--- src/rtl/bit_packer.sv ---
// Packs variable-length fields MSB-first into aligned 64-bit words, with flush padding and end-of-frame drain.
// Defining BIT_PACKER_STATS_EN adds a per-frame byte counter on total_bytes.
module bit_packer #(
    parameter int   FLUSH_ALIGN = 8,
    parameter logic PAD_BIT     = 1'b0
) (
    input  logic        clock,
    input  logic        reset_n,
    input  logic        input_enable,
    input  logic [63:0] val,
    input  logic [63:0] size_of_bit,
    input  logic        flush_bit,
    input  logic        eof,
    output logic        out_valid,
    output logic [63:0] out_data,
    output logic [3:0]  out_nbytes,
    output logic        out_last,
    output logic        busy,
    output logic        err_size
`ifdef BIT_PACKER_STATS_EN
    ,
    output logic [31:0] total_bytes
`endif
);

    typedef enum logic {RUN, DRAIN} state_t;

    localparam logic [127:0] ONES128    = {128{1'b1}};
    localparam logic [63:0]  ONES64     = {64{1'b1}};
    localparam logic [7:0]   ALIGN_M1   = 8'(FLUSH_ALIGN - 1);
    localparam logic [7:0]   ALIGN_MASK = ~ALIGN_M1;

    state_t       state_q;
    logic [127:0] acc_q;      // valid bits are left-justified; bits below count_q stay zero
    logic [6:0]   count_q;

    logic         size_bad;
    logic [6:0]   n;
    logic [63:0]  field;
    logic [7:0]   cnt_app;
    logic [7:0]   cnt_al;
    logic [7:0]   cnt_fl;
    logic [7:0]   cnt_rem;
    logic [7:0]   sh;
    logic [127:0] ext;
    logic [127:0] padmask;
    logic [127:0] acc_app;
    logic [127:0] acc_fl;
    logic         emit_run;
    logic [63:0]  drain_data;
    logic [7:0]   drain_sum;
    logic [3:0]   drain_nbytes;
    logic         emit_any;
    logic [3:0]   emit_nbytes;

    always_comb begin
        size_bad = input_enable && (size_of_bit > 64'd64);
        n        = 7'd0;
        if (input_enable)
            n = size_bad ? 7'd64 : size_of_bit[6:0];
        field    = (n == 7'd64) ? val : (val & ((64'd1 << n) - 64'd1));

        // Place the field directly below the bits already held.
        cnt_app  = {1'b0, count_q} + {1'b0, n};
        sh       = 8'd128 - cnt_app;
        ext      = {64'd0, field} << sh;
        acc_app  = acc_q | ext;

        cnt_al   = (cnt_app + ALIGN_M1) & ALIGN_MASK;
        cnt_fl   = flush_bit ? cnt_al : cnt_app;
        padmask  = (ONES128 >> cnt_app) & ~(ONES128 >> cnt_fl);
        acc_fl   = PAD_BIT ? (acc_app | padmask) : acc_app;

        emit_run = (cnt_fl >= 8'd64);
        cnt_rem  = emit_run ? (cnt_fl - 8'd64) : cnt_fl;

        drain_data   = acc_q[127:64] | (PAD_BIT ? (ONES64 >> count_q) : 64'd0);
        drain_sum    = {1'b0, count_q} + 8'd7;
        drain_nbytes = drain_sum[6:3];

        emit_any    = (state_q == RUN) ? emit_run : (count_q != 7'd0);
        emit_nbytes = (state_q == RUN) ? 4'd8 : drain_nbytes;
    end

    always_ff @(posedge clock or negedge reset_n) begin
        if (!reset_n) begin
            state_q    <= RUN;
            acc_q      <= '0;
            count_q    <= '0;
            out_valid  <= 1'b0;
            out_data   <= '0;
            out_nbytes <= '0;
            out_last   <= 1'b0;
            busy       <= 1'b0;
            err_size   <= 1'b0;
        end else begin
            // NOTE: non-blocking throughout; every register here sees the pre-edge values of its peers.
            out_valid <= 1'b0;
            out_last  <= 1'b0;
            case (state_q)
                RUN: begin
                    if (size_bad)
                        err_size <= 1'b1;
                    if (emit_run) begin
                        out_valid  <= 1'b1;
                        out_data   <= acc_fl[127:64];
                        out_nbytes <= 4'd8;
                        acc_q      <= acc_fl << 64;
                    end else begin
                        acc_q      <= acc_fl;
                    end
                    count_q <= cnt_rem[6:0];
                    if (eof) begin
                        // An empty remainder needs no drain; tag the word just emitted instead.
                        if (cnt_rem == 8'd0) begin
                            out_last <= emit_run;
                        end else begin
                            state_q <= DRAIN;
                            busy    <= 1'b1;
                        end
                    end
                end
                DRAIN: begin
                    if (count_q != 7'd0) begin
                        out_valid  <= 1'b1;
                        out_data   <= drain_data;
                        out_nbytes <= drain_nbytes;
                        out_last   <= 1'b1;
                    end
                    acc_q   <= '0;
                    count_q <= '0;
                    busy    <= 1'b0;
                    state_q <= RUN;
                end
                default: state_q <= RUN;
            endcase
        end
    end

`ifdef BIT_PACKER_STATS_EN
    logic [31:0] total_q;

    // Counts up with each word and restarts after the frame's last word has been shown for a cycle.
    always_ff @(posedge clock or negedge reset_n) begin
        if (!reset_n)
            total_q <= '0;
        else
            total_q <= (out_last ? 32'd0 : total_q) + (emit_any ? 32'(emit_nbytes) : 32'd0);
    end

    assign total_bytes = total_q;
`else
    logic unused_stats;
    assign unused_stats = emit_any ^ (^emit_nbytes);
`endif

endmodule
--- config.mk ---
export PLATFORM = ihp-sg13g2
export DESIGN_NAME = bit_packer
export DESIGN_NICKNAME = d
export VERILOG_FILES = /design/src/rtl/bit_packer.sv
export SDC_FILE = /design/constraint.sdc
export NUM_CORES = 1
export LEC_CHECK = 0
export ABC_CLOCK_PERIOD_IN_PS = 3400
export BUFFER_PORTS_ARGS = -buffer_cell sg13g2_buf_1
export CORE_ASPECT_RATIO = 0.9
export CORE_MARGIN = 18
export CORE_UTILIZATION = 60
export DETAILED_ROUTE_END_ITERATION = 10
export PLACE_DENSITY = 0.81
export SLEW_MARGIN = 20
export SYNTH_ARGS = -nofsm -noshare
export SYNTH_HDL_FRONTEND = slang
export SYNTH_SLANG_ARGS = --single-unit
--- constraint.sdc ---
create_clock -name clock -period 3.4 [get_ports clock]
set_clock_uncertainty 0.05 [all_clocks]
set_input_delay 0.51 -clock clock [delete_from_list [all_inputs] [get_ports clock]]
set_output_delay 0.51 -clock clock [all_outputs]
set_load 0.02 [all_outputs]
Yosys cells after proc, flatten, opt, wreduce, memory -nomap -nowiden --
Index checks and enable logic that the tools add are counted.
Word-level totals: word-level logic and storage cells 59, output and inout bits 72, register bits 208, bits of input ports 133
Operators by class: magnitude comparators 2, reduce and logical (&&, ||, !) cells 6, bitwise gates (word level) 3, eq/ne operators 5, shift operators 2, muxes and demuxes 26, add/sub/neg operators 6
Operator list (count):
- 128-bit case mux with 2 select lines | 1
- 64-bit two-way mux | 3
- 128-bit two-way mux | 1
- 128-bit bitwise OR | 1
- 64-bit case mux with 2 select lines | 1
- 64-bit by 8-bit << shifter with 128-bit output | 1
- 64-bit AND | 1
- 64-bit by 7-bit > comparator with 1-bit output, second input constant | 1
- 1-bit by 7-bit << shifter with 64-bit output, first input constant | 1
- 64-bit by 1-bit subtractor with 64-bit output, second input constant | 1
- 8-bit two-way mux | 2
- 7-bit two-way mux | 2
- 7-bit case mux with 2 select lines | 1
- 7-bit by 7-bit adder with 8-bit output | 1
- 8-bit by 3-bit adder with 8-bit output, second input constant | 1
- 8-bit by 7-bit >= comparator with 1-bit output, second input constant | 1
- 8-bit zero test | 1
- 1-bit two-way mux | 8
- 4-bit two-way mux | 2
- 1-bit case mux with 2 select lines | 4
- 4-bit case mux with 2 select lines | 1
- 8-bit by 7-bit subtractor with 8-bit output, second input constant | 1
- 8-bit subtractor, first input constant | 1
- 7-bit by 3-bit adder with 7-bit output, second input constant | 1
- 7 further kinds | 11

Longest topological paths before layout --
Gate-level depths: netlist of the first run.
word-level depth 13, depth in mapped cells 25, mapped depth without buffers 14

Least setup slack after synthesis of the first run --
Ideal clock, no wire load.
path kind input to register, start in size_of_bit[3], end reg out_data[57], data required time 3.227 ns, library setup time 0.123 ns, arrival 2.894 ns, stages on the path 22, path slack 0.334 ns, path buffers 9, path through buf_8 -> or4_1 -> buf_4 -> o21ai_1 -> buf_4 -> nand3_1 -> buf_4 -> buf_8 -> o21ai_1 -> buf_4 -> and2_1 -> buf_2 -> mux2_1 -> buf_8 -> buf_16 -> mux2_2 -> a221oi_1 -> a221oi_1 -> nand3b_1 -> mux4_1 -> a21oi_1 -> o21ai_1
On the way: cells in the longest elaborated chain, start to end 12, elaborated cells on any way between the ends 20, classes of those cells add/sub: 4; order compare: 2; eq/ne: 2; shift: 2; mux: 6; bitwise: 2; reduce/logical: 2
Ends and longest elaborated chain:
- start, declared | line 11 | input logic [63:0] size_of_bit,
- 64-bit by 7-bit > comparator with 1-bit output | line 57 | size_bad = input_enable && (size_of_bit > 64'd64);
- 1-bit logical AND | line 57
- 7-bit two-way mux * | line 60 | n = size_bad ? 7'd64 : size_of_bit[6:0];
- 7-bit two-way mux * | line 59 | if (input_enable)
- 1-bit by 7-bit << shifter with 64-bit output | line 61 | field = (n == 7'd64) ? val : (val & ((64'd1 << n) - 64'd1));
- 64-bit by 1-bit subtractor with 64-bit output | line 61
- 64-bit AND | line 61
- 64-bit two-way mux | line 61
- 64-bit by 8-bit << shifter with 128-bit output | line 66 | ext = {64'd0, field} << sh;
- 128-bit bitwise OR | line 67 | acc_app = acc_q | ext;
- 64-bit two-way mux | line 104 | if (emit_run) begin
- 64-bit case mux with 2 select lines | line 100 | case (state_q)
- end signal, assigned | line 106 | out_data <= acc_fl[127:64];
- end signal, assigned | line 126 | out_data <= drain_data;
- end, declared | line 15 | output logic [63:0] out_data,
Every way passes the cells marked *; elsewhere a longest branch is shown, timed or not. The select of a mux whose other input is x is not followed. A chain may end at the register's enable or synchronous reset.

Worst setup path in the final report of the first run --
start in size_of_bit[32], end reg acc_q[119]
On the way: cells in the longest elaborated chain, start to end 12, elaborated cells on any way between the ends 18, classes of those cells add/sub: 4; order compare: 2; eq/ne: 1; shift: 2; mux: 6; bitwise: 2; reduce/logical: 1
Ends and longest elaborated chain:
- 64-bit by 7-bit > comparator with 1-bit output * | line 57
- 1-bit logical AND * | line 57
- 7-bit two-way mux * | line 60
- 7-bit two-way mux * | line 59
- 1-bit by 7-bit << shifter with 64-bit output | line 61
- 64-bit by 1-bit subtractor with 64-bit output | line 61
- 64-bit AND | line 61
- 64-bit two-way mux | line 61
- 64-bit by 8-bit << shifter with 128-bit output | line 66
- 128-bit bitwise OR | line 67
- 128-bit two-way mux * | line 104
- 128-bit case mux with 2 select lines * | line 100
- end signal, assigned | line 108 | acc_q <= acc_fl << 64;
- end signal, assigned | line 110 | acc_q <= acc_fl;
- end, declared | line 34 | logic [127:0] acc_q;
Every way passes the cells marked *; elsewhere a longest branch is shown, timed or not.

==> results of run 1 <==
==> report_power, final <==
| part | switching, mW | internal, mW |
|---|---|---|
| sequential | 0.326 | 4.76 |
| combinational | 3.83 | 2.53 |
| clock | 0.742 | 1.30 |
| total | 4.90 | 8.58 |
==> final cells by class <==
cell class	instances	share of cell area [%]
timing repair buffer	1369	25.9
multi-input combinational	2073	48.6
inverter	72	0.850
clock buffer	33	2.96
sequential	208	21.7
==> cells by family after synthesis <==
family	after synthesis	share of synthesized area, %
AOI/OAI and AO/OA	790	22.6
and+or+nand+nor	1086	26.7
xor gates and xnor gates	26	1.01
buffers and inverters	434	12.2
DFF	208	27.3
muxes	171	10.1
==> Yosys cell counts, drive strengths merged, types with 72 or more instances <==
cell type / n
buf: 362
o21ai: 259
nor2: 250
nand2: 215
a21oi: 209
dfrbpq: 208
mux2: 138
nor3: 125
a221oi: 122
a21o: 104
nand3: 104
a22oi: 96
and2: 86
inv: 72
==> how the worst max path moves through the flow <==
stage / to / slack (ns) / start / cells after the start
floorplan: out_data[57]$_DFFE_PN0P_ / 0.33 / size_of_bit[3] / 22
global placement: acc_q[126]$_DFF_PN0_ / -0.44 / size_of_bit[32] / 20
detailed placement: acc_q[111]$_DFF_PN0_ / -0.55 / size_of_bit[30] / 23
CTS: acc_q[94]$_DFF_PN0_ / 0.005 / size_of_bit[9] / 21
global route: out_data[0]$_DFFE_PN0P_ / -0.1 / size_of_bit[32] / 23
finish: acc_q[119]$_DFF_PN0_ / -0.11 / size_of_bit[32] / 25
==> state kept, by name (all words and copies together), names as in the netlist <==
signal and flops:
acc_q 128, state_q 1, busy 1, out_data 64, out_valid 1, out_last 1, err_size 1, count_q 7
out_nbytes 4
==> timing repair <==
action                     4_1_cts  5_1_grt
hold buffers                     0        0
setup endpoints to repair      127      167
gates resized for setup         14      122
setup buffers                    6       67
pin swaps                       13      100
==> layer usage <==
layer   vias to the layer above  global-route usage [%]  routed length, microns
Metal5                        -                    1.91                    5500
Metal4                      435                    2.70                   19100
Metal3                     3293                    31.8                   55400
Metal2                    12542                    45.2                   50500
Metal1                    12078                       -                       -
==> reports/qor.txt, run 1 <==
1st-iter DRT viols - 3942
Boundary pin count - 205
Slew headroom - 83.1%
Seq/Total Area, Yosys - 27.3%
CP Capture Type - flop
# DRC - 0
Min Hold Slack - 0.224 ns
Die Area - 81400 sq um
GRT Util Overall - 20.0%
Netlist Area Pre-Place - 37300 sq um
Hold Path Class - reg -> reg
Most frequent cells in the layout - buf_1 (1031), o21ai_1 (259), nor2_1 (228), dfrbpq_1 (208), buf_2 (207)
N_diodes - 0
Final instance area - 46900 sq um
Cell family with most CP delay - buffers and inverters
Final core utilization - 76.3%
Dpl cell area - 44300 sq um
Reg-to-Reg Start - count_q[0]$_DFF_PN0_
Hold depth - 1
Post-route non-filler standard cell count - 3755
Fin nets - 3888
Register area - 10200 sq um
Mean post-synth cell area - 13.7 sq um
H-tree depth - 2
Share of cells above drive strength 1 - 13.2%
Global-route wire length before repair - 190000 microns
Synth cell types - 43
Most common cell after layout, fill and taps aside - buf_1
Failing checks - negative setup slack
R2R cell count - 20
Final max-slew violation count - 0
Post-synth top area cell - dfrbpq_1
DP Wirelength - 107000 microns
CP max FO - 8
Vias - 28348
Final setup violation count - 29
Vias in the first global route - 25516
Starting density of the core - 60.6%
Worst path arrival time - 3.64 ns
Max-fanout violation count - 0
CP peak stage delay - 0.30 ns
Synthesis Warnings - 1
Port-buffer cells - 204
Routed Antenna Nets - 0
Pwr/cell area - 287 nW/um^2
GP Congestion - 0.753
Total detailed-routing wirelength - 130000 microns
Gr ovfl total - 0
Area grow syn2layout - 25.8%
CTS Sinks - 208
Crit Path Class - in -> reg
Synth Flop Type - dfrbpq_1
Max cap viols - 0
Antenna violations before repair - 0
Maximum vdd ir drop - 7.20 mV
CTS clk-pin slew, worst paths - 0.03 ns
CTS tree - done
Status - complete, but fails checks
Placed cell count - 3655
Root Buffer - buf_8
Worst path required time - 3.53 ns
Die Y-Extent - 273 microns
Maximum buffer depth of the clock tree - 3
Final period util - 103%
RSZ-0062 raised after global routing - yes
Fillers - 2551
Setup WS pre-CTS - -0.550 ns
Startpoint types - input pin
Total Power - 13.5 mW
Multi-input gate area - 22800 sq um
CTS buffer count - 31
Synth top area share - 27.3%
Top cells by area, synth - dfrbpq_1 (27%), mux2_1 (6.6%), o21ai_1 (6.3%)
Reg2reg end - out_data[25]$_DFFE_PN0P_
Largest net degree at the start of global routing - 9
Post-synthesis register bit count - 208
Clock latency on the worst-skew pair - 0.33 ns
Worst R2R Setup Slack - 0.30 ns
Row count - 62
Worst-Margin Slew - 0.424 ns
Crit-path slowest cell - nand4_1
TNS Setup - -0.865 ns
Hold path startpoint - acc_q[48]$_DFF_PN0_
Die Span X - 299 microns
Syn_nets - 2848
Via/cell ratio - 7.55
Minimum clock period - 3.51 ns
Final Hold Fails - 0
1st-pass router iterations - 6
Core area - 61500 sq um
Maximum operating frequency - 0.285 GHz
Leakage - 1300 nW
Post-layout worst setup margin - -0.105 ns
Buf+Inv Stages, Crit Path - 12
Hold EP - acc_q[48]$_DFF_PN0_
N_taps - 0
Syn Inst Count - 2715
DR WL/cell - 34.7 microns
(Power assumes the default switching activity.)
==> inputs of run 2 (changes only) <==
--- a/config.mk
+++ b/config.mk
@@ -12,6 +12,7 @@
 export CORE_UTILIZATION = 60
 export DETAILED_ROUTE_END_ITERATION = 10
 export PLACE_DENSITY = 0.81
+export RECOVER_POWER = 25
 export SLEW_MARGIN = 20
 export SYNTH_ARGS = -nofsm -noshare
 export SYNTH_HDL_FRONTEND = slang
==> run 2 against run 1 <==
Compared with the run above:
- the flow still finishes with violations (negative setup slack)
- setup slack worse by 0.0025 ns
- cell count stayed put
- clock-buffer cell count stayed put
- register-to-register slack hardly changed
- core utilization hardly changed
- largest cell class unchanged
==> reports/qor.txt, run 2 (same netlist as run 1, synthesis figures left out) <==
Status - complete, but fails checks
Failing checks - negative setup slack
Die Span X - 299 microns (unchanged)
Die Y-Extent - 273 microns (unchanged)
CTS tree - done
Dpl cell area - 44300 sq um (unchanged)
Crit path launch - size_of_bit[32]
Combinational Power Share - 47.2% (about the same)
Starting density of the core - 60.6% (unchanged)
N_diodes - 0 (unchanged)
Hold depth - 1 (unchanged)
Min Hold Slack - 0.224 ns (unchanged)
Max cap viols - 0 (unchanged)
Clock latency on the worst-skew pair - 0.33 ns (about the same)
Area grow syn2layout - 25.8% (about the same)
Gr ovfl total - 0 (unchanged)
Seq pwr share - 37.7% (about the same)
Maximum vdd ir drop - 7.20 mV (unchanged)
RSZ-0062 raised after global routing - yes
Maximum buffer depth of the clock tree - 3 (unchanged)
Hold Path Class - reg -> reg
Leakage - 1300 nW (about the same)
Worst-Margin Slew - 0.424 ns (-0.0000286 ns)
Via/cell ratio - 7.54 (about the same)
CTS Sinks - 208 (unchanged)
Placed cell count - 3655 (unchanged)
Crit Path Class - in -> reg
Net Sw Frac - 36.4% (about the same)
Share of cells above drive strength 1 - 13.2% (-0.027 points)
Total detailed-routing wirelength - 130000 microns (about the same)
1st-pass router iterations - 6 (unchanged)
Final setup violation count - 28 (-3.4%)
Hold_buf cts - 0 (unchanged)
CTS clk-pin slew, worst paths - 0.03 ns (about the same)
Internal - 8.58 mW (about the same)
Final instance area - 46900 sq um (about the same)
CP max FO - 8 (unchanged)
Routed Antenna Nets - 0 (unchanged)
Boundary pin count - 205 (unchanged)
Antenna violations before repair - 0 (unchanged)
Startpoint types - input pin
Clock power frac - 15.1% (about the same)
# DRC - 0 (unchanged)
Reg2reg end - out_data[25]$_DFFE_PN0P_
Maximum operating frequency - 0.285 GHz (about the same)
N_taps - 0 (unchanged)
Vias - 28325 (-0.081%)
Final period util - 103% (about the same)
Total Power - 13.5 mW (about the same)
Reg with most FFs - acc_q
Setup WS pre-CTS - -0.550 ns (unchanged)
Fin nets - 3888 (unchanged)
GP Congestion - 0.753 (unchanged)
CP Capture Type - flop
Hold path startpoint - acc_q[48]$_DFF_PN0_
Vias in the first global route - 25516 (unchanged)
Reg-to-Reg Start - count_q[0]$_DFF_PN0_
Final Hold Fails - 0 (unchanged)
Root Buffer - buf_8
Worst path required time - 3.53 ns (about the same)
Pwr/cell area - 287 nW/um^2 (about the same)
Slew headroom - 83.1% (about the same)
Port-buffer cells - 204 (unchanged)
R2R cell count - 20 (unchanged)
1st-iter DRT viols - 3941 (-0.025%)
Sw power - 4.90 mW (about the same)
Global-route wire length before repair - 190000 microns (unchanged)
Worst path arrival time - 3.64 ns (about the same)
Max-fanout violation count - 0 (unchanged)
Flip-flop count of the largest register after layout - 128 (unchanged)
Post-route non-filler standard cell count - 3755 (unchanged)
Hold EP - acc_q[48]$_DFF_PN0_
Die Area - 81400 sq um (unchanged)
DR WL/cell - 34.7 microns (about the same)
DP Wirelength - 107000 microns (unchanged)
Most frequent cells in the layout - buf_1 (1032), o21ai_1 (259), nor2_1 (228), dfrbpq_1 (208), buf_2 (206)
Worst R2R Setup Slack - 0.29 ns (about the same)
Minimum clock period - 3.51 ns (+0.00245 ns)
Post-layout worst setup margin - -0.108 ns (-0.00245 ns)
H-tree depth - 2 (unchanged)
Top flop regs - acc_q (128), out_data (64), count_q (7)
Core area - 61500 sq um (unchanged)
Largest net degree at the start of global routing - 9 (unchanged)
Most common cell after layout, fill and taps aside - buf_1
Row count - 62 (unchanged)
GRT Util Overall - 20.0% (unchanged)
Final max-slew violation count - 0 (unchanged)
CTS buffer count - 31 (unchanged)
-- run 2: changes by cell type in the layout (fill, tap and decap cells not counted) --
| cell | before | now |
|---|---|---|
| buf_2 | 207 | 206 |
| buf_1 | 1031 | 1032 |
-- run 2: worst max path at each step --
stage	endpoint	slack (ns)	depth (start not counted)
6_report	acc_q[119]$_DFF_PN0_	-0.11	25
5_1_grt	out_data[0]$_DFFE_PN0P_	-0.1	23
4_1_cts	acc_q[94]$_DFF_PN0_	0.005	21
3_5_place_dp	acc_q[111]$_DFF_PN0_	-0.55	23
3_3_place_gp	acc_q[126]$_DFF_PN0_	-0.44	20
2_1_floorplan	out_data[57]$_DFFE_PN0P_	0.33	22
-- run 2: per-stage QoR --
stage | util [%] | setup TNS (ns)
global route | 76.3 | -2.96
floorplan | - | 0
CTS | 74.5 | 0
detailed placement | 72.1 | -66.03
global placement | 72.0 | -45.73
finish | 76.3 | -0.874
-- run 2: routing by layer --
layer	vias up	global-route usage, %	wire [microns]
Metal5	-	1.91	5630
Metal4	430	2.70	19000
Metal3	3285	31.8	55200
Metal2	12531	45.2	50700
Metal1	12079	-	-
-- run 2: final cells by class --
cell class | instances | area [sq um]
Clock buffer | 33 | 1390
Fill cell | 2552 | 14600
Inverter | 72 | 399
Multi-Input combinational cell | 2073 | 22800
Sequential cell | 208 | 10200
Timing Repair Buffer | 1369 | 12100
-- run 2: timing repair --
action                                  4_1_cts  5_1_grt
pin swaps                                    13      100
endpoints found under the setup margin      127      167
resized for setup                            14      122
setup buffers                                 6       67
-- run 2: worst max-delay path, cell delays in order --
cell      delay (ns)
buf_1           0.06
nor4_2          0.16
nand4_1         0.30
buf_2           0.17
nor3_2          0.12
buf_8           0.12
buf_8           0.08
buf_8           0.07
buf_8           0.08
nand4_1         0.24
buf_2           0.16
and3_1          0.11
buf_1           0.09
mux2_1          0.12
a22oi_1         0.12
a221oi_1        0.11
buf_2           0.11
o21ai_1         0.18
mux4_1          0.24
buf_1           0.09
o21ai_1         0.07
buf_2           0.11
buf_1           0.08
o21ai_1         0.09
o21ai_1         0.06
-- run 2: power groups by stage --
stage / sequential (mW) / combinational [mW] / clock [mW]
2_1_floorplan: 5.20 / 3.31 / 0
3_3_place_gp: 5.07 / 5.76 / 0
3_5_place_dp: 5.09 / 5.96 / 0
4_1_cts: 5.07 / 6.04 / 2.03
5_1_grt: 5.13 / 6.79 / 2.12
6_report: 5.08 / 6.37 / 2.04
